$ cat config.mk
export PLATFORM = asap7
export DESIGN_NAME = fft_frame_scheduler
export DESIGN_NICKNAME = d
export VERILOG_FILES = /design/src/rtl/fft_ctrl_pkg.sv /design/src/rtl/fft_run_timer.sv /design/src/rtl/fft_frame_scheduler.sv
export SDC_FILE = /design/constraint.sdc
export NUM_CORES = 1
export LEC_CHECK = 0
export ABC_CLOCK_PERIOD_IN_PS = 250
export BUFFER_PORTS_ARGS = -buffer_cell BUFx2_ASAP7_75t_R
export CORE_UTILIZATION = 32
export CORNER = BC
export DETAILED_ROUTE_END_ITERATION = 7
export PLACE_DENSITY = 0.65
export SYNTH_ARGS = -nofsm -noshare
export SYNTH_HDL_FRONTEND = slang
export SYNTH_SLANG_ARGS = --single-unit
$ cat constraint.sdc
# times in ps, capacitances in fF
create_clock -name clkk -period 250 [get_ports clkk]
set_input_delay 37.5 -clock clkk [delete_from_list [all_inputs] [get_ports clkk]]
set_output_delay 37.5 -clock clkk [all_outputs]
set_load 2 [all_outputs]
$ cat src/rtl/fft_ctrl_pkg.sv
// Shared types and register-map constants for the FFT frame scheduler.
// Addresses for CTRL and STATUS are offsets from N_POINT, right after the sample window.
package fft_ctrl_pkg;

  typedef enum logic [1:0] {
    IDLE = 2'd0,
    RUN  = 2'd1,
    DONE = 2'd2
  } state_t;

  function automatic int n_point(input int stages);
    return 1 << stages;
  endfunction

  localparam int ADDR_CTRL_OFS   = 0;
  localparam int ADDR_STATUS_OFS = 1;

  localparam int CTRL_START   = 0;
  localparam int CTRL_CLR_ERR = 1;

  localparam int ST_BUSY    = 0;
  localparam int ST_DONE    = 1;
  localparam int ST_ERR     = 2;
  localparam int ST_CNT_LSB = 8;
  localparam int ST_CNT_W   = 8;

endpackage

$ cat src/rtl/fft_run_timer.sv
// Loadable down-counter tracking the core pipeline; expire_o flags the edge on which it hits zero.
// Load takes effect on the next edge; free-running decrement, no backpressure.
module fft_run_timer #(
  parameter int unsigned LOAD_VALUE = 10
) (
  input  logic clkk,
  input  logic reset,
  input  logic load_i,
  output logic zero_o,
  output logic expire_o
);

  localparam int CW = $clog2(LOAD_VALUE + 1);

  logic [CW-1:0] cnt_q, cnt_d;

  always_comb begin
    cnt_d = cnt_q;
    if (load_i)
      cnt_d = CW'(LOAD_VALUE);
    else if (cnt_q != '0)
      cnt_d = cnt_q - CW'(1);
  end

  always_ff @(posedge clkk) begin
    if (reset) cnt_q <= '0;
    else       cnt_q <= cnt_d;
  end

  assign zero_o   = (cnt_q == '0);
  // Capture happens on the edge that takes the count from 1 to 0.
  assign expire_o = (cnt_q == CW'(1));

endmodule

$ cat src/rtl/fft_frame_scheduler.sv
// Frame-level sequencer: CPU loads samples, launches the FFT core, captures and serves the results.
// Every CPU access is acked one cycle after its strobe; illegal accesses set a sticky error flag.
module fft_frame_scheduler
  import fft_ctrl_pkg::*;
#(
  parameter int NO_STAGES    = 4,
  parameter int SAMPLE_WIDTH = 16,
  parameter int DATA_WIDTH   = 32,
  parameter int ADDR_WIDTH   = 8,
  parameter int CORE_LATENCY = 10
) (
  input  logic                                   clkk,
  input  logic                                   reset,
  input  logic                                   cpu_read,
  input  logic                                   cpu_write,
  input  logic [ADDR_WIDTH-1:0]                  cpu_address,
  input  logic [DATA_WIDTH-1:0]                  cpu_write_data,
  output logic [DATA_WIDTH-1:0]                  cpu_read_data,
  output logic                                   cpu_access_complete,
  output logic [n_point(NO_STAGES)*SAMPLE_WIDTH-1:0] core_x,
  output logic                                   core_start,
  input  logic [n_point(NO_STAGES)*SAMPLE_WIDTH-1:0] core_y,
  output logic                                   busy,
  output logic                                   done_irq,
  output logic                                   error
);

  localparam int N_POINT = n_point(NO_STAGES);
  localparam int FW      = N_POINT * SAMPLE_WIDTH;
  localparam int LCW     = $clog2(N_POINT + 1);

  state_t                  state_q, state_d;
  logic [FW-1:0]           x_q, x_d, y_q, y_d;
  logic [N_POINT-1:0]      mask_q, mask_d;
  logic [LCW-1:0]          cnt_q, cnt_d;
  logic                    err_q, err_d;
  logic [DATA_WIDTH-1:0]   rdat_q, rdat_d;
  logic                    ack_q, start_q, start_d, irq_q, irq_d;
  logic                    timer_load, timer_zero, timer_expire;
  logic                    is_sample, is_ctrl, is_status;
  logic [NO_STAGES-1:0]    idx;
  logic [15:0]             status;
  logic                    unused_sig;

  fft_run_timer #(.LOAD_VALUE(CORE_LATENCY)) u_timer (
    .clkk     (clkk),
    .reset    (reset),
    .load_i   (timer_load),
    .zero_o   (timer_zero),
    .expire_o (timer_expire)
  );

  assign unused_sig = ^{cpu_write_data, timer_zero};

  assign is_sample = (cpu_address < ADDR_WIDTH'(N_POINT));
  assign is_ctrl   = (cpu_address == ADDR_WIDTH'(N_POINT + ADDR_CTRL_OFS));
  assign is_status = (cpu_address == ADDR_WIDTH'(N_POINT + ADDR_STATUS_OFS));
  assign idx       = cpu_address[NO_STAGES-1:0];

  always_comb begin
    status                            = '0;
    status[ST_BUSY]                   = (state_q == RUN);
    status[ST_DONE]                   = (state_q == DONE);
    status[ST_ERR]                    = err_q;
    status[ST_CNT_LSB +: ST_CNT_W]    = ST_CNT_W'(cnt_q);
  end

  always_comb begin
    state_d    = state_q;
    x_d        = x_q;
    y_d        = y_q;
    mask_d     = mask_q;
    cnt_d      = cnt_q;
    err_d      = err_q;
    rdat_d     = '0;
    start_d    = 1'b0;
    irq_d      = 1'b0;
    timer_load = 1'b0;

    if (state_q == RUN && timer_expire) begin
      y_d     = core_y;
      irq_d   = 1'b1;
      state_d = DONE;
    end

    if (cpu_read && cpu_write) begin
      err_d = 1'b1;
    end else if (cpu_read) begin
      if (is_sample) begin
        if (state_q == DONE)
          rdat_d = DATA_WIDTH'(y_q[idx*SAMPLE_WIDTH +: SAMPLE_WIDTH]);
      end else if (is_status) begin
        rdat_d = DATA_WIDTH'(status);
      end else if (!is_ctrl) begin
        err_d = 1'b1;
      end
    end else if (cpu_write) begin
      if (is_sample) begin
        if (state_q == RUN) begin
          err_d = 1'b1;
        end else begin
          x_d[idx*SAMPLE_WIDTH +: SAMPLE_WIDTH] = cpu_write_data[SAMPLE_WIDTH-1:0];
          if (!mask_q[idx]) begin
            mask_d[idx] = 1'b1;
            cnt_d       = cnt_q + LCW'(1);
          end
          state_d = IDLE;
        end
      end else if (is_ctrl) begin
        // Clear first so a combined clear+start reports a failed start.
        if (cpu_write_data[CTRL_CLR_ERR])
          err_d = 1'b0;
        if (cpu_write_data[CTRL_START]) begin
          if (state_q == RUN || cnt_q != LCW'(N_POINT)) begin
            err_d = 1'b1;
          end else begin
            start_d    = 1'b1;
            timer_load = 1'b1;
            mask_d     = '0;
            cnt_d      = '0;
            state_d    = RUN;
          end
        end
      end else if (!is_status) begin
        err_d = 1'b1;
      end
    end
  end

  always_ff @(posedge clkk) begin
    if (reset) begin
      state_q <= IDLE;
      x_q     <= '0;
      y_q     <= '0;
      mask_q  <= '0;
      cnt_q   <= '0;
      err_q   <= 1'b0;
      rdat_q  <= '0;
      ack_q   <= 1'b0;
      start_q <= 1'b0;
      irq_q   <= 1'b0;
    end else begin
      state_q <= state_d;
      x_q     <= x_d;
      y_q     <= y_d;
      mask_q  <= mask_d;
      cnt_q   <= cnt_d;
      err_q   <= err_d;
      rdat_q  <= rdat_d;
      ack_q   <= cpu_read | cpu_write;
      start_q <= start_d;
      irq_q   <= irq_d;
    end
  end

  assign cpu_read_data       = rdat_q;
  assign cpu_access_complete = ack_q;
  assign core_x              = x_q;
  assign core_start          = start_q;
  assign busy                = (state_q == RUN);
  assign done_irq            = irq_q;
  assign error               = err_q;

endmodule

$ cat asap7_excerpts/config.mk
# Excerpt of asap7/config.mk
# A value set with ?= is a default, which the design's own settings replace.
export DONT_USE_CELLS          = *x1p*_ASAP7* *xp*_ASAP7*
export DONT_USE_CELLS          += SDF* ICG*
export IO_PLACER_H             ?= M4
export IO_PLACER_V             ?= M5
export MIN_ROUTING_LAYER       ?= M2
export MIN_CLK_ROUTING_LAYER   ?= M4
export MAX_ROUTING_LAYER       ?= M7
$ cat asap7_excerpts/tech.lef
# Excerpt of asap7/lef/asap7_tech_1x_201209.lef
LAYER M1
  TYPE ROUTING ;
  DIRECTION VERTICAL ;
  PITCH 0.036 ;
  WIDTH 0.018 ;
END M1
LAYER M2
  TYPE ROUTING ;
  DIRECTION HORIZONTAL ;
  WIDTH 0.018 ;
  PITCH 0.045 0.036 ;
END M2
LAYER M3
  TYPE ROUTING ;
  DIRECTION VERTICAL ;
  PITCH 0.036 ;
  WIDTH 0.018 ;
END M3
LAYER M4
  TYPE ROUTING ;
  DIRECTION HORIZONTAL ;
  PITCH 0.048 ;
  WIDTH 0.024 ;
END M4
LAYER M5
  TYPE ROUTING ;
  DIRECTION VERTICAL ;
  PITCH 0.048 ;
  WIDTH 0.024 ;
END M5
LAYER M6
  TYPE ROUTING ;
  DIRECTION HORIZONTAL ;
  PITCH 0.064 ;
  WIDTH 0.032 ;
END M6
LAYER M7
  TYPE ROUTING ;
  DIRECTION VERTICAL ;
  PITCH 0.064 ;
  WIDTH 0.032 ;
  TYPE ROUTING ;
  DIRECTION VERTICAL ;
END M7
# Excerpt of asap7/lef/asap7sc7p5t_28_R_1x_220121a.lef
SITE asap7sc7p5t
  CLASS CORE ;
  SIZE 0.054 BY 0.270 ;
END asap7sc7p5t
$ cat asap7_excerpts/setRC.tcl
# Excerpt of asap7/setRC.tcl
# kohm/um and fF/um, for estimates until the routed wires are extracted.
set_layer_rc -layer M2 -resistance 4.62311E-02 -capacitance 1.84542E-01
set_layer_rc -layer M3 -resistance 3.63251E-02 -capacitance 1.53955E-01
set_layer_rc -layer M4 -resistance 2.03083E-02 -capacitance 1.89434E-01
set_layer_rc -layer M5 -resistance 1.93005E-02 -capacitance 1.71593E-01
set_layer_rc -layer M6 -resistance 1.18619E-02 -capacitance 1.76146E-01
set_layer_rc -layer M7 -resistance 1.25311E-02 -capacitance 1.47030E-01
set_wire_rc -signal -resistance 3.23151E-02 -capacitance 1.73323E-01
set_wire_rc -clock -resistance 5.13971E-02 -capacitance 1.44549E-01
$ cat asap7_excerpts/cells.lib
/* Parts of the Liberty data used for synthesis and timing (excerpt, values as in the source).
   Cells: for some kinds of gate, the type with the most total area after synthesis of run 1. Some
   cells of the worst setup path after layout of run 1 are included. Delay tables are given for some
   arcs of that path. All files have the units and conditions of the first. Everything else is left
   out. */
/* asap7/lib/NLDM/asap7sc7p5t_INVBUF_RVT_FF_nldm_220122.lib.gz */
library (asap7sc7p5t_INVBUF_RVT_FF_nldm_211120) {
  delay_model : table_lookup;
  capacitive_load_unit (1,ff);
  leakage_power_unit : "1pW";
  time_unit : "1ps";
  voltage_unit : "1V";
  nom_temperature : 0;
  nom_voltage : 0.77;
  operating_conditions (PVT_0P77V_0C) {
    process : 1;
    temperature : 0;
    voltage : 0.77;
  }
  cell (BUFx2_ASAP7_75t_R) {
    area : 0.0729;
    leakage_power () {
      value : 86.9786;
    }
    pin (Y) {
      direction : output;
      function : "A";
      max_capacitance : 92.16;
    }
    pin (A) {
      direction : input;
      capacitance : 0.577042;
    }
  }
  cell (INVx1_ASAP7_75t_R) {
    area : 0.04374;
    leakage_power () {
      value : 32.6162;
    }
    pin (Y) {
      direction : output;
      function : "!A";
      max_capacitance : 46.08;
    }
    pin (A) {
      direction : input;
      capacitance : 0.683716;
    }
  }
}
/* asap7/lib/NLDM/asap7sc7p5t_OA_RVT_FF_nldm_211120.lib.gz */
library (asap7sc7p5t_OA_RVT_FF_nldm_211120) {
  cell (OA211x2_ASAP7_75t_R) {
    area : 0.11664;
    leakage_power () {
      value : 109.87;
    }
    pin (Y) {
      direction : output;
      function : "(A1 * B * C) + (A2 * B * C)";
      max_capacitance : 92.16;
    }
    pin (A1) {
      direction : input;
      capacitance : 0.541166;
    }
    pin (A2) {
      direction : input;
      capacitance : 0.570419;
    }
    pin (B) {
      direction : input;
      capacitance : 0.437017;
    }
    pin (C) {
      direction : input;
      capacitance : 0.447261;
    }
  }
}
/* asap7/lib/NLDM/asap7sc7p5t_SIMPLE_RVT_FF_nldm_211120.lib.gz */
library (asap7sc7p5t_SIMPLE_RVT_FF_nldm_250407) {
  lu_table_template (delay_template_7x7) {
    variable_1 : input_net_transition;
    variable_2 : total_output_net_capacitance;
  }
  cell (AND2x2_ASAP7_75t_R) {
    area : 0.08748;
    pin (Y) {
      direction : output;
      function : "(A * B)";
      max_capacitance : 92.16;
      timing () {
        related_pin : "B";
        timing_sense : positive_unate;
        timing_type : combinational;
        cell_rise (delay_template_7x7) {
          index_1 ("5, 10, 20, 40, 80, 160, 320");
          index_2 ("1.44, 2.88, 5.76, 11.52, 23.04, 46.08, 92.16");
          values ( \
            "14.5526, 17.064, 21.3821, 29.3052, 44.6323, 75.0805, 135.871", \
            "16.0074, 18.5079, 22.8394, 30.7643, 46.0984, 76.553, 137.348", \
            "18.674, 21.1732, 25.5252, 33.439, 48.7714, 79.2408, 140.036", \
            "22.2, 24.7497, 29.1523, 37.1895, 52.5519, 83.0027, 143.811", \
            "26.787, 29.3834, 33.8191, 41.8233, 57.2419, 87.7866, 148.593", \
            "32.2677, 35.0826, 39.6322, 47.6557, 62.9111, 93.4601, 154.605", \
            "38.3376, 41.5458, 46.4652, 54.6509, 69.957, 100.328, 161.188" \
          );
        }
      }
    }
    pin (A) {
      direction : input;
      capacitance : 0.565527;
    }
    pin (B) {
      direction : input;
      capacitance : 0.577011;
    }
  }
  cell (NAND2x1_ASAP7_75t_R) {
    area : 0.08748;
    cell_leakage_power : 73.0228;
    leakage_power () {
      value : 73.0228;
    }
    pin (Y) {
      direction : output;
      function : "(!A) + (!B)";
      max_capacitance : 46.08;
      timing () {
        related_pin : "B";
        timing_sense : negative_unate;
        timing_type : combinational;
        cell_fall (delay_template_7x7) {
          index_1 ("5, 10, 20, 40, 80, 160, 320");
          index_2 ("0.72, 1.44, 2.88, 5.76, 11.52, 23.04, 46.08");
          values ( \
            "5.07962, 6.60964, 9.56679, 15.401, 26.994, 50.1675, 96.4414", \
            "6.2146, 8.04685, 11.0664, 16.9149, 28.5445, 51.6913, 98.0291", \
            "7.52647, 9.95867, 13.8238, 19.9753, 31.6101, 54.7895, 101.113", \
            "9.01385, 12.2779, 17.3905, 25.3686, 37.7962, 60.9974, 107.375", \
            "10.4924, 14.7092, 21.5665, 32.2384, 48.427, 73.4517, 119.847", \
            "11.2839, 16.9624, 26.0131, 40.2937, 61.8858, 94.5008, 144.766", \
            "10.0819, 17.6799, 29.8127, 48.5209, 77.6413, 121.129, 186.739" \
          );
        }
      }
    }
    pin (A) {
      direction : input;
      capacitance : 1.07898;
    }
    pin (B) {
      direction : input;
      capacitance : 1.08055;
    }
  }
}
/* asap7/lib/NLDM/asap7sc7p5t_SEQ_RVT_FF_nldm_220123.lib */
library (asap7sc7p5t_SEQ_RVT_FF_nldm_220123) {
  cell (DFFHQNx1_ASAP7_75t_R) {
    area : 0.2916;
    leakage_power () {
      value : 150.698;
    }
    pin (QN) {
      direction : output;
      function : "IQN";
      max_capacitance : 46.08;
    }
    pin (CLK) {
      direction : input;
      capacitance : 0.52201;
    }
    pin (D) {
      direction : input;
      capacitance : 0.62135;
    }
    ff (IQN,IQNN) {
      clocked_on : "CLK";
      next_state : "!D";
    }
  }
}
# [Use of the excerpt's cells after synthesis of run 1]
[synth_cell_usage] lib_cell="DFFHQNx1" count=559 total_area_um2=163.004
[synth_cell_usage] lib_cell="OA211x2" count=553 total_area_um2=64.502
[synth_cell_usage] lib_cell="NAND2x1" count=578 total_area_um2=50.563
[synth_cell_usage] lib_cell="INVx1" count=428 total_area_um2=18.721
[synth_cell_usage] lib_cell="BUFx2" count=250 total_area_um2=18.225
[synth_cell_usage] lib_cell="AND2x2" count=9 total_area_um2=0.787
[synth_cell_usage] lib_cell="other types (27)" count=557 total_area_um2=54.063
[synth_cell_usage] lib_cell="total" count=2934 total_area_um2=369.865

# [Worst setup path after layout of run 1, arc by arc]
# With extracted wires. A load is pins plus wire; the timer also models wire resistance, so a delay can differ from the table's value at that load.
[layout_launch] path_kind="register to register" launch_clk_at_ps=79.6
[layout_arcs] lib_cell="DFFHQNx1" arc="CLK -> QN" edges="rise -> rise" wire_delay_in_ps=0.0 input_transition_ps=15.0 load_cap_fF=3.02 cell_delay_ps=45.7
[layout_arcs] lib_cell="AND2x2" arc="B -> Y" edges="rise -> rise" wire_delay_in_ps=0.2 input_transition_ps=27.0 load_cap_fF=1.87 cell_delay_ps=20.6
[layout_arcs] lib_cell="NAND2x1" arc="B -> Y" edges="rise -> fall" wire_delay_in_ps=0.1 input_transition_ps=10.1 load_cap_fF=1.50 cell_delay_ps=8.2
[layout_arcs] lib_cell="OR3x4" arc="B -> Y" edges="fall -> fall" wire_delay_in_ps=0.1 input_transition_ps=12.3 load_cap_fF=17.26 cell_delay_ps=44.4
[layout_arcs] lib_cell="BUFx6f" arc="A -> Y" edges="fall -> fall" wire_delay_in_ps=4.2 input_transition_ps=40.6 load_cap_fF=20.47 cell_delay_ps=27.9
[layout_arcs] lib_cell="BUFx6f" arc="A -> Y" edges="fall -> fall" wire_delay_in_ps=4.9 input_transition_ps=27.7 load_cap_fF=27.48 cell_delay_ps=23.9
[layout_arcs] lib_cell="NAND2x1" arc="B -> Y" edges="fall -> rise" wire_delay_in_ps=9.7 input_transition_ps=42.3 load_cap_fF=1.35 cell_delay_ps=16.8
[layout_arcs] lib_cell="OA211x2" arc="B -> Y" edges="rise -> rise" wire_delay_in_ps=0.2 input_transition_ps=19.0 load_cap_fF=1.33 cell_delay_ps=22.7
[layout_arcs] lib_cell="BUFx2" arc="A -> Y" edges="rise -> rise" wire_delay_in_ps=0.2 input_transition_ps=10.6 load_cap_fF=1.07 cell_delay_ps=13.9
[layout_path_end] t_arrival_ps=323.6 required_time_ps=325.0 path_slack_ps=1.4

==> run_results.csv, run 1 <==
group,metric,value,unit
logic_synthesis,synth.ff_latch_count,559,
final_layout,area_growth,32.27,%
sta,grt_setup_unrepaired,"yes",
route,wl_per_cell,2.549,um
hold_path,hold_depth,4,
cts,cts-htree-levels,1,
final_layout,final_area,489.2,sq um
logic_synthesis,ys.flop_type,"DFFHQNx1",
grt,grt_max_degree,65,
floorplanning,io_pins,593,
logic_synthesis,synth_compound_area_frac,0.2226,
route,vias,31630,
final_layout,n_antenna_cell,0,
setup_path,crit_arrival,324,ps
flow_run,cap_violations,0,
cts,cts_root_buffer,"BUFx8",
cts,cts.reportedPaths.clkPinSlew,15,ps
logic_synthesis,synth_area,369.9,sq um
pwr,power_density,14160,mW/mm^2
sta,relSlewSlack,0.2752,
setup_path,end_kind,"flop",
grt,grt_pass1_wl,16.77,mm
pwr,leakage,336.3,nW
final_layout,drive_gt1_frac,0.5385,
route,drc,0,
logic_synthesis,synth_xor_area_frac,0,
cts,cts_tree,"built",
route,wl_m4,1.281,mm
logic_synthesis,synthAdderAreaFrac,0,
setup_path,critPathKind,"flop to flop",
setup_path,reg2reg_to,"y_q[48]",
floorplanning,start_util,0.3226,
setup_path,required,325,ps
hold_path,worstHoldEndpoint,"mask_q[12]",
place,dp_hpwl,7.966,mm
cts,cts_inserted_buffers,31,
outcome,status,"completed",
route,drtPass1Iterations,4,
final_layout,ff_latch_area,163.0,sq um
route,routed_wl,11.55,mm
grt,grt_overflow,0,
sta,period_minus_slack,248.6,ps
pwr,vdd_drop_max,7.598,mV
final_layout,final_nets,4496,
sta,skew,13.11,ps
final_layout,nFillCells,5335,
sta,worst_slew_pin_slew,231.9,ps
cts,cts.sinks,559,
final_layout,final_cell_mix,"BUFx2, NAND2x1, DFFHQNx1",
sta,setup_viol,0,
sta,drv_slew,0,
floorplanning,die_x,36.00,um
route,dr_wl_m3,5.564,mm
logic_synthesis,yosysUniqueCellTypes,33,
final_layout,multiInputGateArea,168.4,sq um
route,antenna_left,0,
route,drt_iter0_markers,735,
cts,clk_latency,84,ps
grt,grt_usage,0.1026,
final_layout,mostFrequentLayoutCell,"BUFx2",
logic_synthesis,ys_warn_count,1,
sta,finalCritPeriodShare,0.9945,
setup_path,r2r_start,"u_timer.cnt_q[2]",
floorplanning,die_y,36.00,um
sta,worst_slack,1.372,ps
setup_path,r2r_setup_slack,1,ps
sta,hold_viol,0,
logic_synthesis,synthSimpleGateAreaFrac,0.2313,
logic_synthesis,synth_seq_area_share,0.4407,
logic_synthesis,async_flop_share,0,
setup_path,worstPathMaxFanout,29,
place,place_ws,-7.937,ps
cts,clk_path_buf_depth,3,
grt,first_global_vias,28530,
setup_path,startpoint,"u_timer.cnt_q[2]",
route,m2_length,4.362,mm
sta,clock.fmax,4022,MHz
floorplanning,core,0.001146,sq mm
place,globalplace.congestion,0.5684,
setup_path,cp-start-kind,"flop",
logic_synthesis,synth.avg_cell_area,0.1261,sq um
hold_path,min_path_type,"input port to flop",
route,via_per_inst,6.979,
setup_path,r2r.worst_path.cells,8,
place,place_area,415.0,sq um
hold_path,min_from,"cpu_address[0]",
logic_synthesis,netlist_instances,2934,
floorplanning,rows,125,
floorplanning,dieArea,0.001296,sq mm
place,io_buffers,560,
logic_synthesis,synth_comb_area_leader,"simple AND/OR/NAND/NOR gates",
## metal layers
metal	share of wire	track usage	vias up
M7	0.00017	0.0002128	-
M3	0.48	0.2098	2206
M6	0.00017	0.0001907	2
M5	0.029	0.01940	6
M4	0.11	0.02812	307
M2	0.38	0.2406	16910
M1	-	-	12200
## synth_stat cells, types with 3 or more instances
| library cell | instances | area share |
|---|---|---|
| OA211x2 | 553 | 0.17 |
| AO21x1 | 21 | 0.0050 |
| AND2x2 | 9 | 0.0021 |
| DFFHQNx1 | 559 | 0.44 |
| OR3x1 | 188 | 0.044 |
| NOR2x2 | 20 | 0.0079 |
| INVx1 | 428 | 0.051 |
| BUFx6f | 3 | 0.0012 |
| AOI21x1 | 16 | 0.0050 |
| BUFx3 | 14 | 0.0033 |
| OA21x2 | 119 | 0.033 |
| OAI22x1 | 4 | 0.0016 |
| OAI21x1 | 5 | 0.0016 |
| NAND2x1 | 578 | 0.14 |
| AND3x1 | 38 | 0.0090 |
| OR5x1 | 3 | 0.00095 |
| BUFx2 | 250 | 0.049 |
| OR2x2 | 7 | 0.0017 |
| AND4x1 | 6 | 0.0017 |
| OR3x2 | 3 | 0.00083 |
| NOR2x1 | 86 | 0.020 |
| OR4x1 | 8 | 0.0022 |
| AO32x1 | 3 | 0.00095 |
## power by group
| part | internal (mW) | switching (mW) | leakage [nW] |
|---|---|---|---|
| sequential | 3.36 | 0.00142 | 92.2 |
| combinational | 0.334 | 0.332 | 230 |
| clock | 1.56 | 1.34 | 14.4 |
## kinds of logic after synthesis
kind of cell	after synthesis
compound gates	723
other cells	1
flops	559
buf+inv	697
simple gates	954
## stage by stage
stage | power (mW) | utilization | TNS [ps] | hold WS, ps | std cells
global placement | 3.961 | 0.3620 | -63.54 | 34.75 | 3678
global route | 7.057 | 0.4268 | -2.641 | 0.6517 | 4532
detailed placement | 3.961 | 0.3620 | -84.34 | 35.33 | 3678
CTS | 6.931 | 0.4231 | 0 | -24.90 | 4484
floorplan | 3.783 | - | -143.4 | 33.98 | 2949
finish | 6.927 | 0.4268 | 0 | 4.862 | 4532
## registers in the layout, indices dropped and copies added, names as in the netlist
name and cells:
core_x 256, y_q 256, cpu_read_data 16, mask_q 16
cnt_q 5, u_timer.cnt_q 4, state_q 2, core_start 1
cpu_access_complete 1, done_irq 1, error 1
## critical path: stages, from the launching register on
cell	delay (ps)
DFFHQNx1	46
AND2x2	21
NAND2x1	8
OR3x4	44
BUFx6f	28
BUFx6f	24
NAND2x1	17
OA211x2	23
BUFx2	14
## worst max path at each step
| stage | endpoint | slack (ps) | cells past startpoint |
|---|---|---|---|
| floorplan | core_x[44] | -7 | 10 |
| global placement | mask_q[12] | -7 | 9 |
| detailed placement | mask_q[4] | -8 | 9 |
| CTS | y_q[176] | 16 | 7 |
| global route | y_q[48] | -3 | 8 |
| finish | y_q[48] | 1 | 8 |
## cell type report
class / instances / share of cell area
clock buffer: 42 / 0.02661
timing repair buffer: 1482 / 0.2325
clock inverter: 14 / 0.004858
multi-input combinational: 1677 / 0.3443
tap: 313 / 0.01866
sequential: 559 / 0.3332
inverter: 429 / 0.03847
tie: 16 / 0.001430
## what timing repair did
item,CTS,global route
endpoints found under the hold margin,421,148
hold buffers,750,47
gates resized for setup,0,8
setup buffers,0,0
setup endpoints to repair,0,15
Power figures use the tool's default switching activity.
==> run 2, diff against run 1 <==
- CORE_UTILIZATION: 32 -> 51
- MAX_ROUTING_LAYER: default -> M5
- PLACE_DENSITY: 0.65 -> 0.89
==> run_results.csv, run 2 (synthesized netlist as in run 1, its figures left out) <==
group,metric,value,unit
place,io_buffers,560,
setup_path,r2r.worst_path.cells,7,
floorplanning,dieArea,836.9,sq um
floorplanning,rows,99,
pwr,netSwitchingFraction,0.2358,
setup_path,r2r_start,"u_timer.cnt_q[1]",
grt,first_global_vias,29930,
cts,cts.sinks,559,
route,drtPass1Iterations,5,
final_layout,ff_latch_area,163.0,sq um
final_layout,area_growth,28.67,%
sta,setup_viol,0,
final_layout,nFillCells,2798,
pwr,combPwrFrac,0.100,
pwr,vdd_drop_max,13.24,mV
outcome,status,"completed",
flow_run,cap_violations,0,
final_layout,n_antenna_cell,0,
sta,worst_slew_pin_slew,240.9,ps
floorplanning,die_y,28.93,um
setup_path,end_kind,"flop",
pwr,leakage,323.0,nW
hold_path,min_path_type,"input port to flop",
cts,cts_tree,"built",
place,dp_hpwl,7.139,mm
sta,hold_viol,0,
setup_path,cp-start-kind,"flop",
final_layout,final_cell_mix,"BUFx2, NAND2x1, DFFHQNx1",
pwr,p_int,5.037,mW
grt,grt_pass1_wl,17.01,mm
route,routed_wl,11.78,mm
final_layout,drive_gt1_frac,0.5252,
cts,clk_latency,84,ps
route,via_per_inst,7.513,
setup_path,critPathKind,"flop to flop",
final_layout,final_cells,4363,
setup_path,crit_arrival,319,ps
setup_path,startpoint,"u_timer.cnt_q[1]",
pwr,p_sw,1.554,mW
final_layout,final_nets,4397,
grt,grt_max_degree,109,
sta,drv_slew,0,
final_layout,mostFrequentLayoutCell,"BUFx2",
floorplanning,start_util,0.5145,
pwr,power_density,13850,mW/mm^2
route,wl_per_cell,2.701,um
final_layout,multiInputGateArea,168.0,sq um
cts,cts_inserted_buffers,28,
route,drc,0,
route,drt_iter0_markers,947,
route,antenna_left,0,
place,globalplace.congestion,0.6318,
floorplanning,die_x,28.93,um
setup_path,worstPathMaxFanout,55,
floorplanning,io_pins,593,
sta,finalCritPeriodShare,0.9994,
place,place_area,410.6,sq um
setup_path,crit_end,"y_q[65]",
cts,cts.reportedPaths.clkPinSlew,17,ps
grt,grt_usage,0.2087,
cts,clk_path_buf_depth,3,
sta,relSlewSlack,0.2470,
pwr,pwr-share-seq,0.511,
floorplanning,core,718.8,sq um
grt,grt_overflow,0,
setup_path,r2r_setup_slack,0.1,ps
setup_path,required,319,ps
cts,cts-htree-levels,1,
final_layout,final_area,475.9,sq um
pwr,p_clk_frac,0.389,
sta,period_minus_slack,249.9,ps
sta,clock.fmax,4002,MHz
setup_path,reg2reg_to,"y_q[65]",
cts,cts_root_buffer,"BUFx8",
sta,skew,12.89,ps
place,place_inst,3595,
route,vias,32780,
[run 2: power by group through the flow]
stage / Sequential, mW / Combinational [mW] / Clock (mW)
2_1_floorplan: 3.49 / 0.296 / 0
3_3_place_gp: 3.49 / 0.451 / 0
3_5_place_dp: 3.49 / 0.452 / 0
4_1_cts: 3.37 / 0.636 / 2.55
5_1_grt: 3.36 / 0.678 / 2.64
6_report: 3.37 / 0.661 / 2.56
[run 2: how the worst min path moves through the flow]
stage | end | from | cells after the start | slack [ps]
floorplan | mask_q[8] | mask_q[8] | 1 | 34
global placement | mask_q[4] | mask_q[4] | 1 | 35
detailed placement | mask_q[4] | mask_q[4] | 1 | 35
CTS | y_q[136] | core_y[136] | 4 | 0.06
global route | core_x[245] | cpu_write_data[5] | 3 | 0.04
finish | y_q[99] | core_y[99] | 4 | 3
[run 2: per-layer routing]
| layer | global-route usage | wire length, um | up-vias |
|---|---|---|---|
| M1 | - | - | 12000 |
| M2 | 0.3328 | 3470 | 17120 |
| M3 | 0.3513 | 6018 | 3133 |
| M4 | 0.04124 | 1633 | 527 |
| M5 | 0.05151 | 659 | 0 |
| M6 | - | 0 | 0 |
| M7 | - | 0 | - |
[run 2: layout make-up]
| class | instances | share of cell area |
|---|---|---|
| Timing Repair Buffer | 1386 | 0.2216 |
| Sequential cell | 559 | 0.3425 |
| Clock buffer | 41 | 0.02430 |
| Tie cell | 16 | 0.001471 |
| Tap cell | 248 | 0.01520 |
| Multi-Input combinational cell | 1677 | 0.3531 |
| Clock inverter | 7 | 0.002298 |
| Inverter | 429 | 0.03955 |
[run 2: stage by stage]
stage                     hold WS [ps]  power (mW)  utilization  setup WS, ps  setup TNS (ps)
after floorplan                  33.98       3.783            -        -7.216          -143.4
after global placement           34.64       3.938       0.5713        -5.460          -12.59
after detailed placement         35.11       3.939       0.5713        -6.186          -41.33
after CTS                      0.06283       6.556       0.6613         9.316               0
after global routing           0.03796       6.679       0.6620       -0.3394         -0.3394
final                            3.199       6.591       0.6620        0.1401               0
[run 2: timing repair]
item                                    4_1_cts  5_1_grt
setup buffers                                 0        1
gates resized for setup                       0        3
hold buffers                                714        5
endpoints found under the hold margin       414        5
endpoints found under the setup margin        0       11
[run 2: worst max-delay path, stage by stage, from the launching register on]
cell,delay [ps]
DFFHQNx1,46
AND2x2,21
NAND2x1,9
OR3x4,48
BUFx10,33
NAND2x1,19
OA211x2,22
BUFx2,14
==> run 3, diff against run 2 <==
- CORE_ASPECT_RATIO: default -> 2
==> run_results.csv, run 3 (synthesized netlist as in run 1, its figures left out) <==
group,metric,value,unit
place,io_buffers,560,
pwr,p_int,4.812,mW
setup_path,required,318,ps
outcome,violations,"slew limit, setup timing",
pwr,power,6.364,mW
grt,grt_max_degree,104,
final_layout,area_growth,28.67,%
outcome,status,"finished with violations",
setup_path,crit_arrival,321,ps
floorplanning,core,718.5,sq um
pwr,power_density,13370,mW/mm^2
sta,worst_slew_pin_slew,332.1,ps
route,vias,33400,
sta,skew,9.294,ps
final_layout,drive_gt1_frac,0.5261,
hold_path,min_path_type,"input port to flop",
cts,clk_path_buf_depth,3,
place,place_area,412.5,sq um
route,drtPass1Iterations,4,
place,place_ws,-1.915,ps
cts,clk_latency,78,ps
grt,first_global_vias,29480,
final_layout,mostFrequentLayoutCell,"BUFx2",
grt,grt_pass1_wl,17.21,mm
sta,period_minus_slack,253.4,ps
pwr,combPwrFrac,0.107,
sta,clock.fmax,3946,MHz
cts,cts.sinks,559,
final_layout,final_util,0.6624,
sta,tns,-8.370,ps
final_layout,final_area,475.9,sq um
place,globalplace.congestion,0.6342,
sta,grt_setup_unrepaired,"yes",
pwr,vdd_drop_max,7.130,mV
flow_run,cap_violations,0,
route,antenna_left,0,
route,routed_wl,12.29,mm
pwr,p_clk_frac,0.365,
place,place_inst,3631,
setup_path,end_kind,"flop",
final_layout,final_cells,4386,
route,wl_per_cell,2.801,um
sta,worst_slack,-3.407,ps
route,drt_iter0_markers,1178,
pwr,leakage,323.3,nW
setup_path,critPathKind,"flop to flop",
sta,setup_viol,6,
floorplanning,die_y,40.08,um
pwr,pwr-share-seq,0.528,
sta,hold_viol,0,
grt,grt_overflow,0,
sta,relSlewSlack,-0.03772,
route,drc,0,
cts,cts_inserted_buffers,25,
pwr,netSwitchingFraction,0.2438,
place,dp_hpwl,7.268,mm
floorplanning,dieArea,843.4,sq um
cts,cts_tree,"built",
cts,cts.reportedPaths.clkPinSlew,20,ps
cts,cts-htree-levels,1,
sta,drv_slew,28,
setup_path,cp-start-kind,"flop",
final_layout,n_antenna_cell,0,
sta,holdWs,3.393,ps
setup_path,worstPathMaxFanout,38,
route,via_per_inst,7.615,
final_layout,final_cell_mix,"BUFx2, NAND2x1, DFFHQNx1",
floorplanning,start_util,0.5148,
cts,cts_root_buffer,"BUFx8",
floorplanning,die_x,21.04,um
floorplanning,io_pins,593,
pwr,p_sw,1.551,mW
sta,finalCritPeriodShare,1.014,
floorplanning,rows,140,
final_layout,final_nets,4388,
grt,grt_usage,0.2101,
## run 3: cell types whose count changed in the layout (fill, tap and decap cells not counted), sizes merged
cell	delta
INV	-2
BUF	-6
CKINVDC	-1
## run 3: area by class of cell
cell class,instances,area [sq um]
Clock buffer,41,9.929
Clock inverter,4,0.7144
Fill cell,2571,242.6
Inverter,429,18.81
Multi-Input combinational cell,1677,168.5
Sequential cell,559,163.0
Tap cell,280,8.165
Tie cell,16,0.6998
Timing Repair Buffer,1380,106.1
## run 3: final timing paths
check | startpoint | end | slack, ps | cells past startpoint
hold reg to reg | mask_q[12] | mask_q[12] | 35 | 1
hold / removal | core_y[0] | y_q[0] | 3 | 4
setup / recovery | u_timer.cnt_q[1] | y_q[20] | -3 | 9
setup reg to reg | u_timer.cnt_q[1] | y_q[20] | -3 | 9
## run 3: critical path: stages, from the launching register on
cell and delay [ps]:
DFFHQNx1 47, AND2x2 21, NAND2x1 8, OR3x4 38, BUFx6f 18, BUFx6f 18
BUFx6f 26, NAND2x1 18, OA211x2 22, BUFx2 14
## run 3: metal layers
layer	track usage	wire, um	part of all wire
M2	0.3350	3513	0.29
M3	0.3624	6458	0.53
M4	0.03216	1695	0.14
M5	0.04778	617	0.050
M6	-	0	0
M7	-	0	0
## run 3: what timing repair did
item                                    CTS  global route
endpoints found under the hold margin   421            12
resized for setup                         0            12
hold buffers                            693            12
setup buffers                             0             4
endpoints found under the setup margin    0            48
## run 3: power groups by stage
stage	sequential (mW)	combinational (mW)	clock, mW
final	3.36	0.682	2.32
after global routing	3.36	0.692	2.38
after CTS	3.37	0.644	2.29
after detailed placement	3.49	0.458	0
after global placement	3.49	0.456	0
after floorplan	3.49	0.296	0
